==> src/rtl/quad_encoder_tx.sv <==
// Quadrature encoder transmitter: turns (direction, edge count, edge period) commands into A/B.
// Define QUAD_ENCODER_TX_BOUNCE_EN to emit every edge as a toggle/restore/toggle contact bounce.
module quad_encoder_tx #(
    parameter int unsigned CNT_W = 8,
    parameter int unsigned DIV_W = 16
) (
    input  logic             clk,
    input  logic             rst,
    input  logic             cmd_valid,
    output logic             cmd_ready,
    input  logic             cmd_dir,
    input  logic [CNT_W-1:0] cmd_steps,
    input  logic [DIV_W-1:0] cmd_period,
    input  logic             abort,
    output logic             enc_a,
    output logic             enc_b,
    output logic             busy,
    output logic             done,
    output logic [CNT_W-1:0] steps_left
);

    typedef enum logic [1:0] {
        StIdle,
        StRun,
        StZero
    } state_e;

    state_e           state_q, state_d;
    logic [1:0]       p_q, p_d;
    logic             a_q, a_d;
    logic             b_q, b_d;
    logic             dir_q, dir_d;
    logic [DIV_W-1:0] per_q, per_d;
    logic [DIV_W-1:0] div_q, div_d;
    logic [DIV_W-1:0] per_in;
    logic [CNT_W-1:0] steps_q, steps_d;
    logic             done_q, done_d;
    logic             emit;
    logic             emit_dir;
`ifdef QUAD_ENCODER_TX_BOUNCE_EN
    logic [1:0]       bnc_q, bnc_d;
    logic             abort_pend_q, abort_pend_d;
    logic             stop;
`endif

    // Phase index to {A,B}: 0=00, 1=10, 2=11, 3=01 (Gray sequence).
    function automatic logic [1:0] phase_ab(input logic [1:0] p);
        return {p[1] ^ p[0], p[1]};
    endfunction

`ifdef QUAD_ENCODER_TX_BOUNCE_EN
    // A bounced edge occupies three cycles, so edges can be no closer than that.
    assign per_in = (cmd_period < DIV_W'(3)) ? DIV_W'(3) : cmd_period;
`else
    assign per_in = (cmd_period == '0) ? DIV_W'(1) : cmd_period;
`endif

    always_comb begin
        state_d  = state_q;
        p_d      = p_q;
        a_d      = a_q;
        b_d      = b_q;
        dir_d    = dir_q;
        per_d    = per_q;
        div_d    = div_q;
        steps_d  = steps_q;
        done_d   = 1'b0;
        emit     = 1'b0;
        emit_dir = dir_q;
`ifdef QUAD_ENCODER_TX_BOUNCE_EN
        bnc_d        = bnc_q;
        abort_pend_d = abort_pend_q;
        stop         = 1'b0;
`endif

        unique case (state_q)
            StIdle: begin
                if (cmd_valid) begin
                    dir_d    = cmd_dir;
                    per_d    = per_in;
                    emit_dir = cmd_dir;
                    if (cmd_steps == '0) begin
                        state_d = StZero;
                        steps_d = '0;
                    end else if (per_in == DIV_W'(1)) begin
                        // Period 1: the first edge must already be visible the cycle after accept.
                        emit    = 1'b1;
                        steps_d = cmd_steps - CNT_W'(1);
                        div_d   = per_in;
                        if (cmd_steps == CNT_W'(1)) begin
                            state_d = StIdle;
                            done_d  = 1'b1;
                        end else begin
                            state_d = StRun;
                        end
                    end else begin
                        steps_d = cmd_steps;
                        div_d   = per_in - DIV_W'(1);
                        state_d = StRun;
                    end
                end
            end

            StRun: begin
`ifdef QUAD_ENCODER_TX_BOUNCE_EN
                if (bnc_q != 2'd0) begin
                    // Bounce in flight: finish it even if aborted, then settle.
                    if (div_q > DIV_W'(1)) begin
                        div_d = div_q - DIV_W'(1);
                    end
                    stop = abort | abort_pend_q;
                    if (abort) begin
                        abort_pend_d = 1'b1;
                        steps_d      = '0;
                    end
                    if (bnc_q == 2'd2) begin
                        {a_d, b_d} = phase_ab(dir_q ? p_q - 2'd1 : p_q + 2'd1);
                        bnc_d      = 2'd1;
                    end else begin
                        {a_d, b_d} = phase_ab(p_q);
                        bnc_d      = 2'd0;
                        if (stop || steps_q == '0) begin
                            state_d      = StIdle;
                            done_d       = ~stop;
                            abort_pend_d = 1'b0;
                            steps_d      = '0;
                        end
                    end
                end else
`endif
                if (abort) begin
                    state_d = StIdle;
                    steps_d = '0;
                end else if (div_q <= DIV_W'(1)) begin
                    emit  = 1'b1;
                    div_d = per_q;
                    if (steps_q != '0) begin
                        steps_d = steps_q - CNT_W'(1);
                    end
`ifndef QUAD_ENCODER_TX_BOUNCE_EN
                    if (steps_q <= CNT_W'(1)) begin
                        state_d = StIdle;
                        done_d  = 1'b1;
                    end
`endif
                end else begin
                    div_d = div_q - DIV_W'(1);
                end
            end

            StZero: begin
                state_d = StIdle;
                done_d  = 1'b1;
            end

            default: state_d = StIdle;
        endcase

        if (emit) begin
            p_d        = emit_dir ? p_q + 2'd1 : p_q - 2'd1;
            {a_d, b_d} = phase_ab(p_d);
`ifdef QUAD_ENCODER_TX_BOUNCE_EN
            bnc_d      = 2'd2;
`endif
        end
    end

    always_ff @(posedge clk) begin
        if (rst) begin
            state_q <= StIdle;
            p_q     <= 2'd0;
            a_q     <= 1'b0;
            b_q     <= 1'b0;
            dir_q   <= 1'b0;
            per_q   <= '0;
            div_q   <= '0;
            steps_q <= '0;
            done_q  <= 1'b0;
`ifdef QUAD_ENCODER_TX_BOUNCE_EN
            bnc_q        <= 2'd0;
            abort_pend_q <= 1'b0;
`endif
        end else begin
            state_q <= state_d;
            p_q     <= p_d;
            a_q     <= a_d;
            b_q     <= b_d;
            dir_q   <= dir_d;
            per_q   <= per_d;
            div_q   <= div_d;
            steps_q <= steps_d;
            done_q  <= done_d;
`ifdef QUAD_ENCODER_TX_BOUNCE_EN
            bnc_q        <= bnc_d;
            abort_pend_q <= abort_pend_d;
`endif
        end
    end

    assign cmd_ready  = (state_q == StIdle) && !rst;
    assign busy       = (state_q != StIdle);
    assign done       = done_q;
    assign enc_a      = a_q;
    assign enc_b      = b_q;
    assign steps_left = steps_q;

endmodule

==> config.mk <==
export PLATFORM = ihp-sg13g2
export DESIGN_NAME = quad_encoder_tx
export DESIGN_NICKNAME = d
export VERILOG_FILES = /design/src/rtl/quad_encoder_tx.sv
export SDC_FILE = /design/constraint.sdc
export NUM_CORES = 1
export LEC_CHECK = 0
export BUFFER_PORTS_ARGS = -buffer_cell sg13g2_buf_2
export CAP_MARGIN = 20
export CORE_MARGIN = 20
export CORE_UTILIZATION = 35
export CTS_BUF_LIST = sg13g2_buf_8
export DETAILED_ROUTE_END_ITERATION = 12
export HOLD_SLACK_MARGIN = 0.05
export PLACE_DENSITY = 0.57
export SYNTH_ARGS = -nofsm -noshare
export SYNTH_HDL_FRONTEND = slang
export SYNTH_SLANG_ARGS = --single-unit
==> constraint.sdc <==
create_clock -name clk -period 1.9 [get_ports clk]
set_clock_uncertainty 0.15 [all_clocks]
set_input_delay 0.095 -clock clk [delete_from_list [all_inputs] [get_ports clk]]
set_output_delay 0.095 -clock clk [all_outputs]
set_load 0.02 [all_outputs]
==> results of run 1 <==
[worst reg2reg max path: stages (launching register included)]
cell	delay [ns]
dfrbpq_1	0.20
nor4_1	0.28
nand4_1	0.14
buf_2	0.12
buf_2	0.11
buf_2	0.12
buf_1	0.13
nor2_1	0.07
a21oi_1	0.04
a221oi_1	0.17
a21oi_1	0.09
[routing by layer]
layer | up-vias | global-route usage [%]
Metal1 | 1802 | -
Metal2 | 1619 | 16.2
Metal3 | 85 | 11.2
Metal4 | 2 | 0.0933
Metal5 | - | 0
[cells by family (layout without fill, tap and decap cells)]
kind of cell / count (synthesis) / after routing
compound gates: 121 / 121
xor+xnor: 15 / 15
buf+inv: 49 / 125
flops: 47 / 47
mux: 7 / 7
other cells: 1 / 47
simple gates: 206 / 206
[cell type report]
type | instances | area, um2 | share of cell area (%)
clock buffer | 9 | 212 | 2.89
clock inverter | 1 | 5.44 | 0.0740
inverter | 13 | 70.8 | 0.962
multi-input combinational | 349 | 3420 | 46.4
sequential | 47 | 2300 | 31.3
tie | 47 | 341 | 4.64
timing repair buffer | 102 | 1010 | 13.7
[registers in the layout, summed over array words and instances, names as in the netlist]
register and flops:
div_q 16, per_q 16, steps_left 8, p_q 2
state_q 2, dir_q 1, done 1, enc_a 1
[how the worst min path moves through the flow]
| stage | end | slack [ns] | from | cells past startpoint |
|---|---|---|---|---|
| finish | state_q[0] | 0.06 | abort | 4 |
| global route | steps_left[7] | 0.08 | cmd_steps[6] | 4 |
| CTS | state_q[0] | 0.05 | abort | 4 |
| detailed placement | per_q[5] | 0.12 | rst | 2 |
| global placement | per_q[5] | 0.11 | rst | 2 |
| floorplan | per_q[10] | 0.05 | cmd_period[10] | 2 |
[report_power, final]
part           internal, mW  total (mW)  switching (mW)
sequential             1.43        1.48          0.0487
combinational         0.201       0.494           0.293
clock                 0.350       0.613           0.263
total                  1.98        2.59           0.605
[repair_timing]
| item | in CTS | in global routing |
|---|---|---|
| hold endpoints to repair | 18 | 0 |
| setup endpoints to repair | 0 | 8 |
| gates resized for setup | 0 | 1 |
| setup buffers | 0 | 3 |
| hold buffers | 19 | 0 |
[synth_stat cells, drive strengths merged, types with 9 or more instances]
library cell / instances / area (um2)
dfrbpq: 47 / 2300
and2: 11 / 99.8
nor2: 34 / 247
nor3: 20 / 203
inv: 13 / 70.8
nand2: 55 / 403
xor2: 9 / 131
nand2b: 9 / 81.6
o21ai: 53 / 481
a21oi: 55 / 499
nor4: 17 / 250
nand3: 19 / 172
buf: 36 / 330
nand4: 9 / 98.0
==> out/results.ini, run 1 <==
[global_routing]
grt_pass1_vias = 3609
track_usage_pct = 6.74
antenna_found_initial = 0
grt_max_degree = 9
grt_first_pass_wirelength_um = 22600
grt_overflow = 0

[synthesis]
synth_simple_gate_area_share_pct = 31.3
yosysWarnings = 1
ys_ff_latch = 47
synth_top_flop_cell = dfrbpq_1
synth_comb_area_leader = simple AND/OR/NAND/NOR gates
yosysUniqueCellTypes = 33
syn_area_per_cell_um2 = 13.7
synthCells = 446
synth-compound-area-share_pct = 18.8
yosysSeqAreaShare_pct = 37.6
netlist_area_um2 = 6130
synth_mux_area_share_pct = 2.07
synthXorXnorAreaFrac_pct = 3.55

[worst_setup_path]
crit_chain = dlygate4sd3_1 > buf_2 > inv_1 > or2_1 > o21ai_1 > buf_1 > buf_1 > nand4_1 > a21oi_1
path_class = in2reg
critPathMaxStageDelay_ns = 0.35
cpLargestDelayFamily = buffers and inverters
arrival_ns = 1.65
crit_path_end_kind = flop
ff2ff_path_depth = 10
r2r_setup_slack_ns = 0.15
r2r_start = div_q[8]
critPathRequiredTime_ns = 1.80
crit_end = div_q[9]
cp.buffers_inverters = 5
crit_fanout = 8
path_depth = 9
cp-start-kind = primary input
slowest_stage = dlygate4sd3_1
startpoint = cmd_valid
r2r-end = div_q[2]
crit_top_cell = buf_1

[clock_tree]
cts_made_buffers = 9
tritoncts = done
cts.path.max_buffers = 2
clock-root-buffer = buf_8
cts_max_level = 3
clkLatencyLatePin_ns = 0.18
cts.sinks = 47
cts.clk_slew.worst_paths_ns = 0.03

[drt]
wl_metal3_um = 6540
drt-pass1-iter-count = 5
route.detailed.drc = 0
wl_um = 14100
metal4WireLength_um = 546
vias = 3508
viasPerCell = 6.18
post_drt_wl_per_cell_um = 24.9
ant_nets = 0
first_iter_violations = 143
top_layer = Metal5
wl_metal2_um = 7020

[die]
start_util_pct = 36.1
rows = 34
core_um2 = 17000
die_h_um = 172
nWellTaps = 0
die_w_um = 172
die-area_um2 = 29700
ioPinCount = 42

[final_layout]
drive_above_1_share_pct = 11.4
stdcell_area_um2 = 7360
antennaDiodeCount = 0
area_growth_pct = 20.1
layout_commonest_cell = a21oi_1
final_util_pct = 43.4
nFillCells = 1064
final_cell_mix = 55 x a21oi_1, 54 x nand2_1, 53 x o21ai_1
final_nets = 598
instances_no_fill = 568

[placed_design]
dp_hpwl_um = 10900
placed_area_um2 = 6790
place_congestion = 0.524
place_ws_ns = 0.0945
placed_cells = 536
portBuffers = 41

[flow_run]
max-cap-violations = 0

[sta]
setup_tns_ns = 0
drv_fanout = 0
hold_violations = 0
final.setup.worst_slack_ns = 0.154
slew_violations = 0
tightest_slew_ns = 0.411
slew_headroom_pct = 83.6
final.period_utilization_pct = 91.9
hold_ws_ns = 0.0640
min_period_ns = 1.75
max_freq_mhz = 573
rsz0062_at_grt = false
setup_violations = 0

[power_and_ir_drop]
vdd_drop_max_mv = 2.87
p_total_mw = 2.59
leakage_nw = 630
power.density_nw_per_um2 = 352

[hold_path]
hold_class = in2reg

[outcome]
status = finished, final reports clean

No activity file was read; power rests on OpenSTA's default activity.
==> inputs of run 2 (changes only) <==
Settings changed: REMOVE_ABC_BUFFERS from default to 1.
Clock period 1.9 ns to 1.92 ns, I/O delays scaled along.
==> run 2 against run 1 <==
  * Die area unchanged
  * Sequential cell count unchanged
  * Combinational power about the same
  * Final area up 0.72%
  * Worst hold slack worse by 0.0017 ns
  * Routed wire length up 1.4%
  * Critical endpoint is now steps_left[1]
  * Non-clock buffer count up 7
  * Power down 0.71%
  * Setup slack worse by 0.045 ns
  * First-iteration DRC count down 1.4%
==> out/results.ini, run 2 (synthesized netlist as in run 1, its figures left out) <==
[clock_tree]
clock-root-buffer = buf_8
cts_made_buffers = 9
cts_max_level = 3
cts.sinks = 47
cts.path.max_buffers = 2
cts.clk_slew.worst_paths_ns = 0.03
clkLatencyLatePin_ns = 0.18
tritoncts = done

[die]
rows = 34
die-area_um2 = 29700
die_w_um = 172
ioPinCount = 42
core_um2 = 17000
die_h_um = 172
nWellTaps = 0
start_util_pct = 36.1

[final_layout]
area_growth_pct = 21.0
multi_input_area_um2 = 3430
layout_commonest_cell = a21oi_1
antennaDiodeCount = 0
final_util_pct = 43.7
final_cell_mix = 55 x a21oi_1, 54 x nand2_1, 53 x o21ai_1
drive_above_1_share_pct = 11.5
stdcell_area_um2 = 7410
final_nets = 605
area.sequential_um2 = 2300
nFillCells = 1083

[global_routing]
grt_overflow = 0
grt_first_pass_wirelength_um = 22700
track_usage_pct = 6.79
grt_pass1_vias = 3601
grt_max_degree = 9
antenna_found_initial = 0

[drt]
ant_nets = 0
vias = 3513
viasPerCell = 6.11
wl_um = 14300
post_drt_wl_per_cell_um = 24.9
first_iter_violations = 141
drt-pass1-iter-count = 4
route.detailed.drc = 0

[worst_setup_path]
crit_fanout = 6
crit_path_end_kind = flop
path_class = in2reg
arrival_ns = 1.71
r2r-end = div_q[14]
r2r_start = state_q[1]
cp-start-kind = primary input
r2r_setup_slack_ns = 0.18
critPathRequiredTime_ns = 1.82
ff2ff_path_depth = 7

[hold_path]
hold_class = in2reg
holdPathEnd = steps_left[3]
whs_path_depth = 4
hp-start = cmd_steps[3]

[placed_design]
dp_hpwl_um = 11300
portBuffers = 41
placed_area_um2 = 6880
place_congestion = 0.491

[power_and_ir_drop]
leakage_nw = 624
vdd_drop_max_mv = 7.00
power.density_nw_per_um2 = 347

[sta]
slew_violations = 0
min_period_ns = 1.81
setup_violations = 0
hold_ws_ns = 0.0623
slew_headroom_pct = 81.0
tightest_slew_ns = 0.475
hold_violations = 0
final.period_utilization_pct = 94.3
drv_fanout = 0
max_freq_mhz = 552

[outcome]
status = finished, final reports clean

[flow_run]
max-cap-violations = 0

-- run 2: changes by cell type in the layout (fill, tap and decap cells not counted), sizes merged --
cell | before | now
dlygate4sd3 | 19 | 18
buf | 92 | 100
-- run 2: worst max-delay path, stage by stage --
cell,delay [ns]
dlygate4sd3_1,0.37
buf_2,0.12
nor4_2,0.17
buf_1,0.18
nand4_1,0.23
nor3_1,0.18
mux2_1,0.21
o21ai_1,0.09
a21oi_1,0.08
-- run 2: how the worst max path moves through the flow --
stage	from	endpoint	slack (ns)
floorplan	div_q[1]	div_q[6]	-0.24
global placement	state_q[1]	div_q[14]	0.20
detailed placement	state_q[1]	div_q[14]	0.21
CTS	cmd_period[11]	p_q[1]	0.09
global route	cmd_period[5]	steps_left[1]	-0.003
finish	cmd_period[5]	steps_left[1]	0.11
-- run 2: what timing repair did --
| item | CTS | global route |
|---|---|---|
| hold endpoints to repair | 18 | 0 |
| hold buffers | 18 | 0 |
| setup buffers | 0 | 1 |
| resized for setup | 0 | 2 |
| endpoints found under the setup margin | 0 | 3 |
-- run 2: final cells by class --
cell class | instances | share of cell area (%)
multi-input cells | 349 | 46.3
inverters | 13 | 0.955
tie cells | 47 | 4.60
clock inverters | 1 | 0.0735
repair buffers | 109 | 14.2
flip-flops and latches | 47 | 31.1
clock buffers | 9 | 2.86
-- run 2: per-stage QoR --
step	TNS [ns]	power [mW]	std cells	setup WS (ns)
2_1_floorplan	-2.04	1.75	456	-0.237
3_3_place_gp	0	1.94	546	0.199
3_5_place_dp	0	1.94	546	0.208
4_1_cts	0	2.59	574	0.0946
5_1_grt	-0.00294	2.68	575	-0.00294
6_report	0	2.57	575	0.109
-- run 2: power breakdown --
part	switching, mW	internal (mW)	total, mW
sequential	0.0478	1.42	1.46
combinational	0.290	0.203	0.493
clock	0.265	0.347	0.612
-- run 2: routing by layer --
layer / up-vias / part of all wire, % / wire, um / GRT usage, %
Metal1: 1820 / - / - / -
Metal2: 1590 / 49 / 7060 / 16.4
Metal3: 103 / 46 / 6530 / 11.1
Metal4: 0 / 5.3 / 753 / 0.264
Metal5: - / 0 / 0 / 0
==> inputs of run 3 (changes only) <==
Settings changed: CORE_UTILIZATION 35 to 50, PLACE_DENSITY 0.57 to 0.76.
==> run 3 against run 2 <==
  * First-iteration DRC count up 55%
  * Final area decreased by 0.34%
  * Register-to-register slack improved by 0.07 ns
  * Power down 0.40%
  * Global-route usage is 1.7 points higher
  * Sequential power hardly changed
  * Sequential cell count did not move
  * Clock power decreased by 1%
  * Worst hold slack gained 0.0075 ns
  * Combinational power shrank 0.8%
  * Largest power group unchanged
==> out/results.ini, run 3 (synthesized netlist as in run 1, its figures left out) <==
[die]
nWellTaps = 0
die_w_um = 151
die_h_um = 151
rows = 28
ioPinCount = 42
core_um2 = 11700
die-area_um2 = 22700
start_util_pct = 52.4

[sta]
final.period_utilization_pct = 95.9
hold_ws_ns = 0.0698
tightest_slew_ns = 0.470
drv_fanout = 0
slew_headroom_pct = 81.3
rsz0062_at_grt = false
setup_violations = 0
hold_violations = 0
slew_violations = 0
final.setup.worst_slack_ns = 0.0787
min_period_ns = 1.84
max_freq_mhz = 543

[worst_setup_path]
cp-start-kind = primary input
path_class = in2reg
arrival_ns = 1.72
crit_path_end_kind = flop
crit_fanout = 8
critPathRequiredTime_ns = 1.80

[global_routing]
grt_first_pass_wirelength_um = 21700
grt_max_degree = 9
grt_pass1_vias = 3504
antenna_found_initial = 0
grt_overflow = 0
track_usage_pct = 8.48

[drt]
ant_nets = 0
drt-pass1-iter-count = 4
viasPerCell = 6.31
wl_um = 13700
first_iter_violations = 218
route.detailed.drc = 0
vias = 3607
post_drt_wl_per_cell_um = 24.0

[placed_design]
place_ws_ns = 0.122
portBuffers = 41
dp_hpwl_um = 10400
place_congestion = 0.524

[clock_tree]
cts_made_buffers = 9
cts.path.max_buffers = 2
clkLatencyLatePin_ns = 0.18
tritoncts = done
cts_max_level = 3
cts.sinks = 47
clock-root-buffer = buf_8
cts_resized = 0
cts.clk_slew.worst_paths_ns = 0.03

[flow_run]
max-cap-violations = 0

[final_layout]
final_cell_mix = 55 x a21oi_1, 54 x nand2_1, 53 x o21ai_1
layout_commonest_cell = a21oi_1
antennaDiodeCount = 0
area_growth_pct = 20.6
final_nets = 602
nFillCells = 657
drive_above_1_share_pct = 11.2

[outcome]
status = finished, final reports clean

[power_and_ir_drop]
leakage_nw = 298
power.density_nw_per_um2 = 346
vdd_drop_max_mv = 3.54

[hold_path]
hold_class = in2reg

run 3: worst max-delay path, stage by stage:
cell           delay, ns
dlygate4sd3_1       0.36
buf_2               0.11
nor4_2              0.43
and3_1              0.25
nand2_1             0.09
a21oi_1             0.12
o21ai_1             0.10
a221oi_1            0.16
run 3: metrics by stage:
| stage | util, % | TNS (ns) | instance area, um2 | power, mW | cells |
|---|---|---|---|---|---|
| 6_report | 63.2 | 0 | 7380 | 2.56 | 572 |
| 5_1_grt | 63.2 | 0 | 7380 | 2.66 | 572 |
| 4_1_cts | 62.9 | 0 | 7350 | 2.55 | 569 |
| 3_5_place_dp | 58.3 | 0 | 6810 | 1.92 | 539 |
| 3_3_place_gp | 58.3 | 0 | 6810 | 1.91 | 539 |
| 2_1_floorplan | - | -2.04 | 6130 | 1.75 | 456 |
run 3: report_power, final:
group / internal [mW] / total [mW] / switching [mW]
clock: 0.346 / 0.604 / 0.258
sequential: 1.42 / 1.46 / 0.0486
combinational: 0.199 / 0.489 / 0.290
total: 1.96 / 2.56 / 0.597
run 3: final timing paths:
check | startpoint | endpoint | slack (ns) | cells after the start
setup / recovery | cmd_period[1] | div_q[10] | 0.08 | 8
hold / removal | cmd_steps[6] | steps_left[6] | 0.07 | 4
setup reg to reg | state_q[1] | div_q[14] | 0.25 | 8
hold reg to reg | per_q[13] | per_q[13] | 0.15 | 2
run 3: layout make-up:
class	instances	area (um2)	area share [%]
clock buffer	9	212	2.87
clock inverter	1	5.44	0.0737
timing repair buffer	106	1040	14.1
tie	47	341	4.62
sequential	47	2300	31.2
multi-input combinational	349	3410	46.2
inverter	13	70.8	0.958
run 3: per-layer routing:
layer	global-route usage, %	routed length [um]	vias up
Metal2	21.1	6660	1652
Metal4	0	794	0
Metal5	0	0	-
Metal3	13.7	6250	150
Metal1	-	-	1805
run 3: repair_timing:
item	4_1_cts	5_1_grt
endpoints found under the hold margin	23	0
hold buffers	20	0
setup buffers	0	3
setup endpoints to repair	0	3
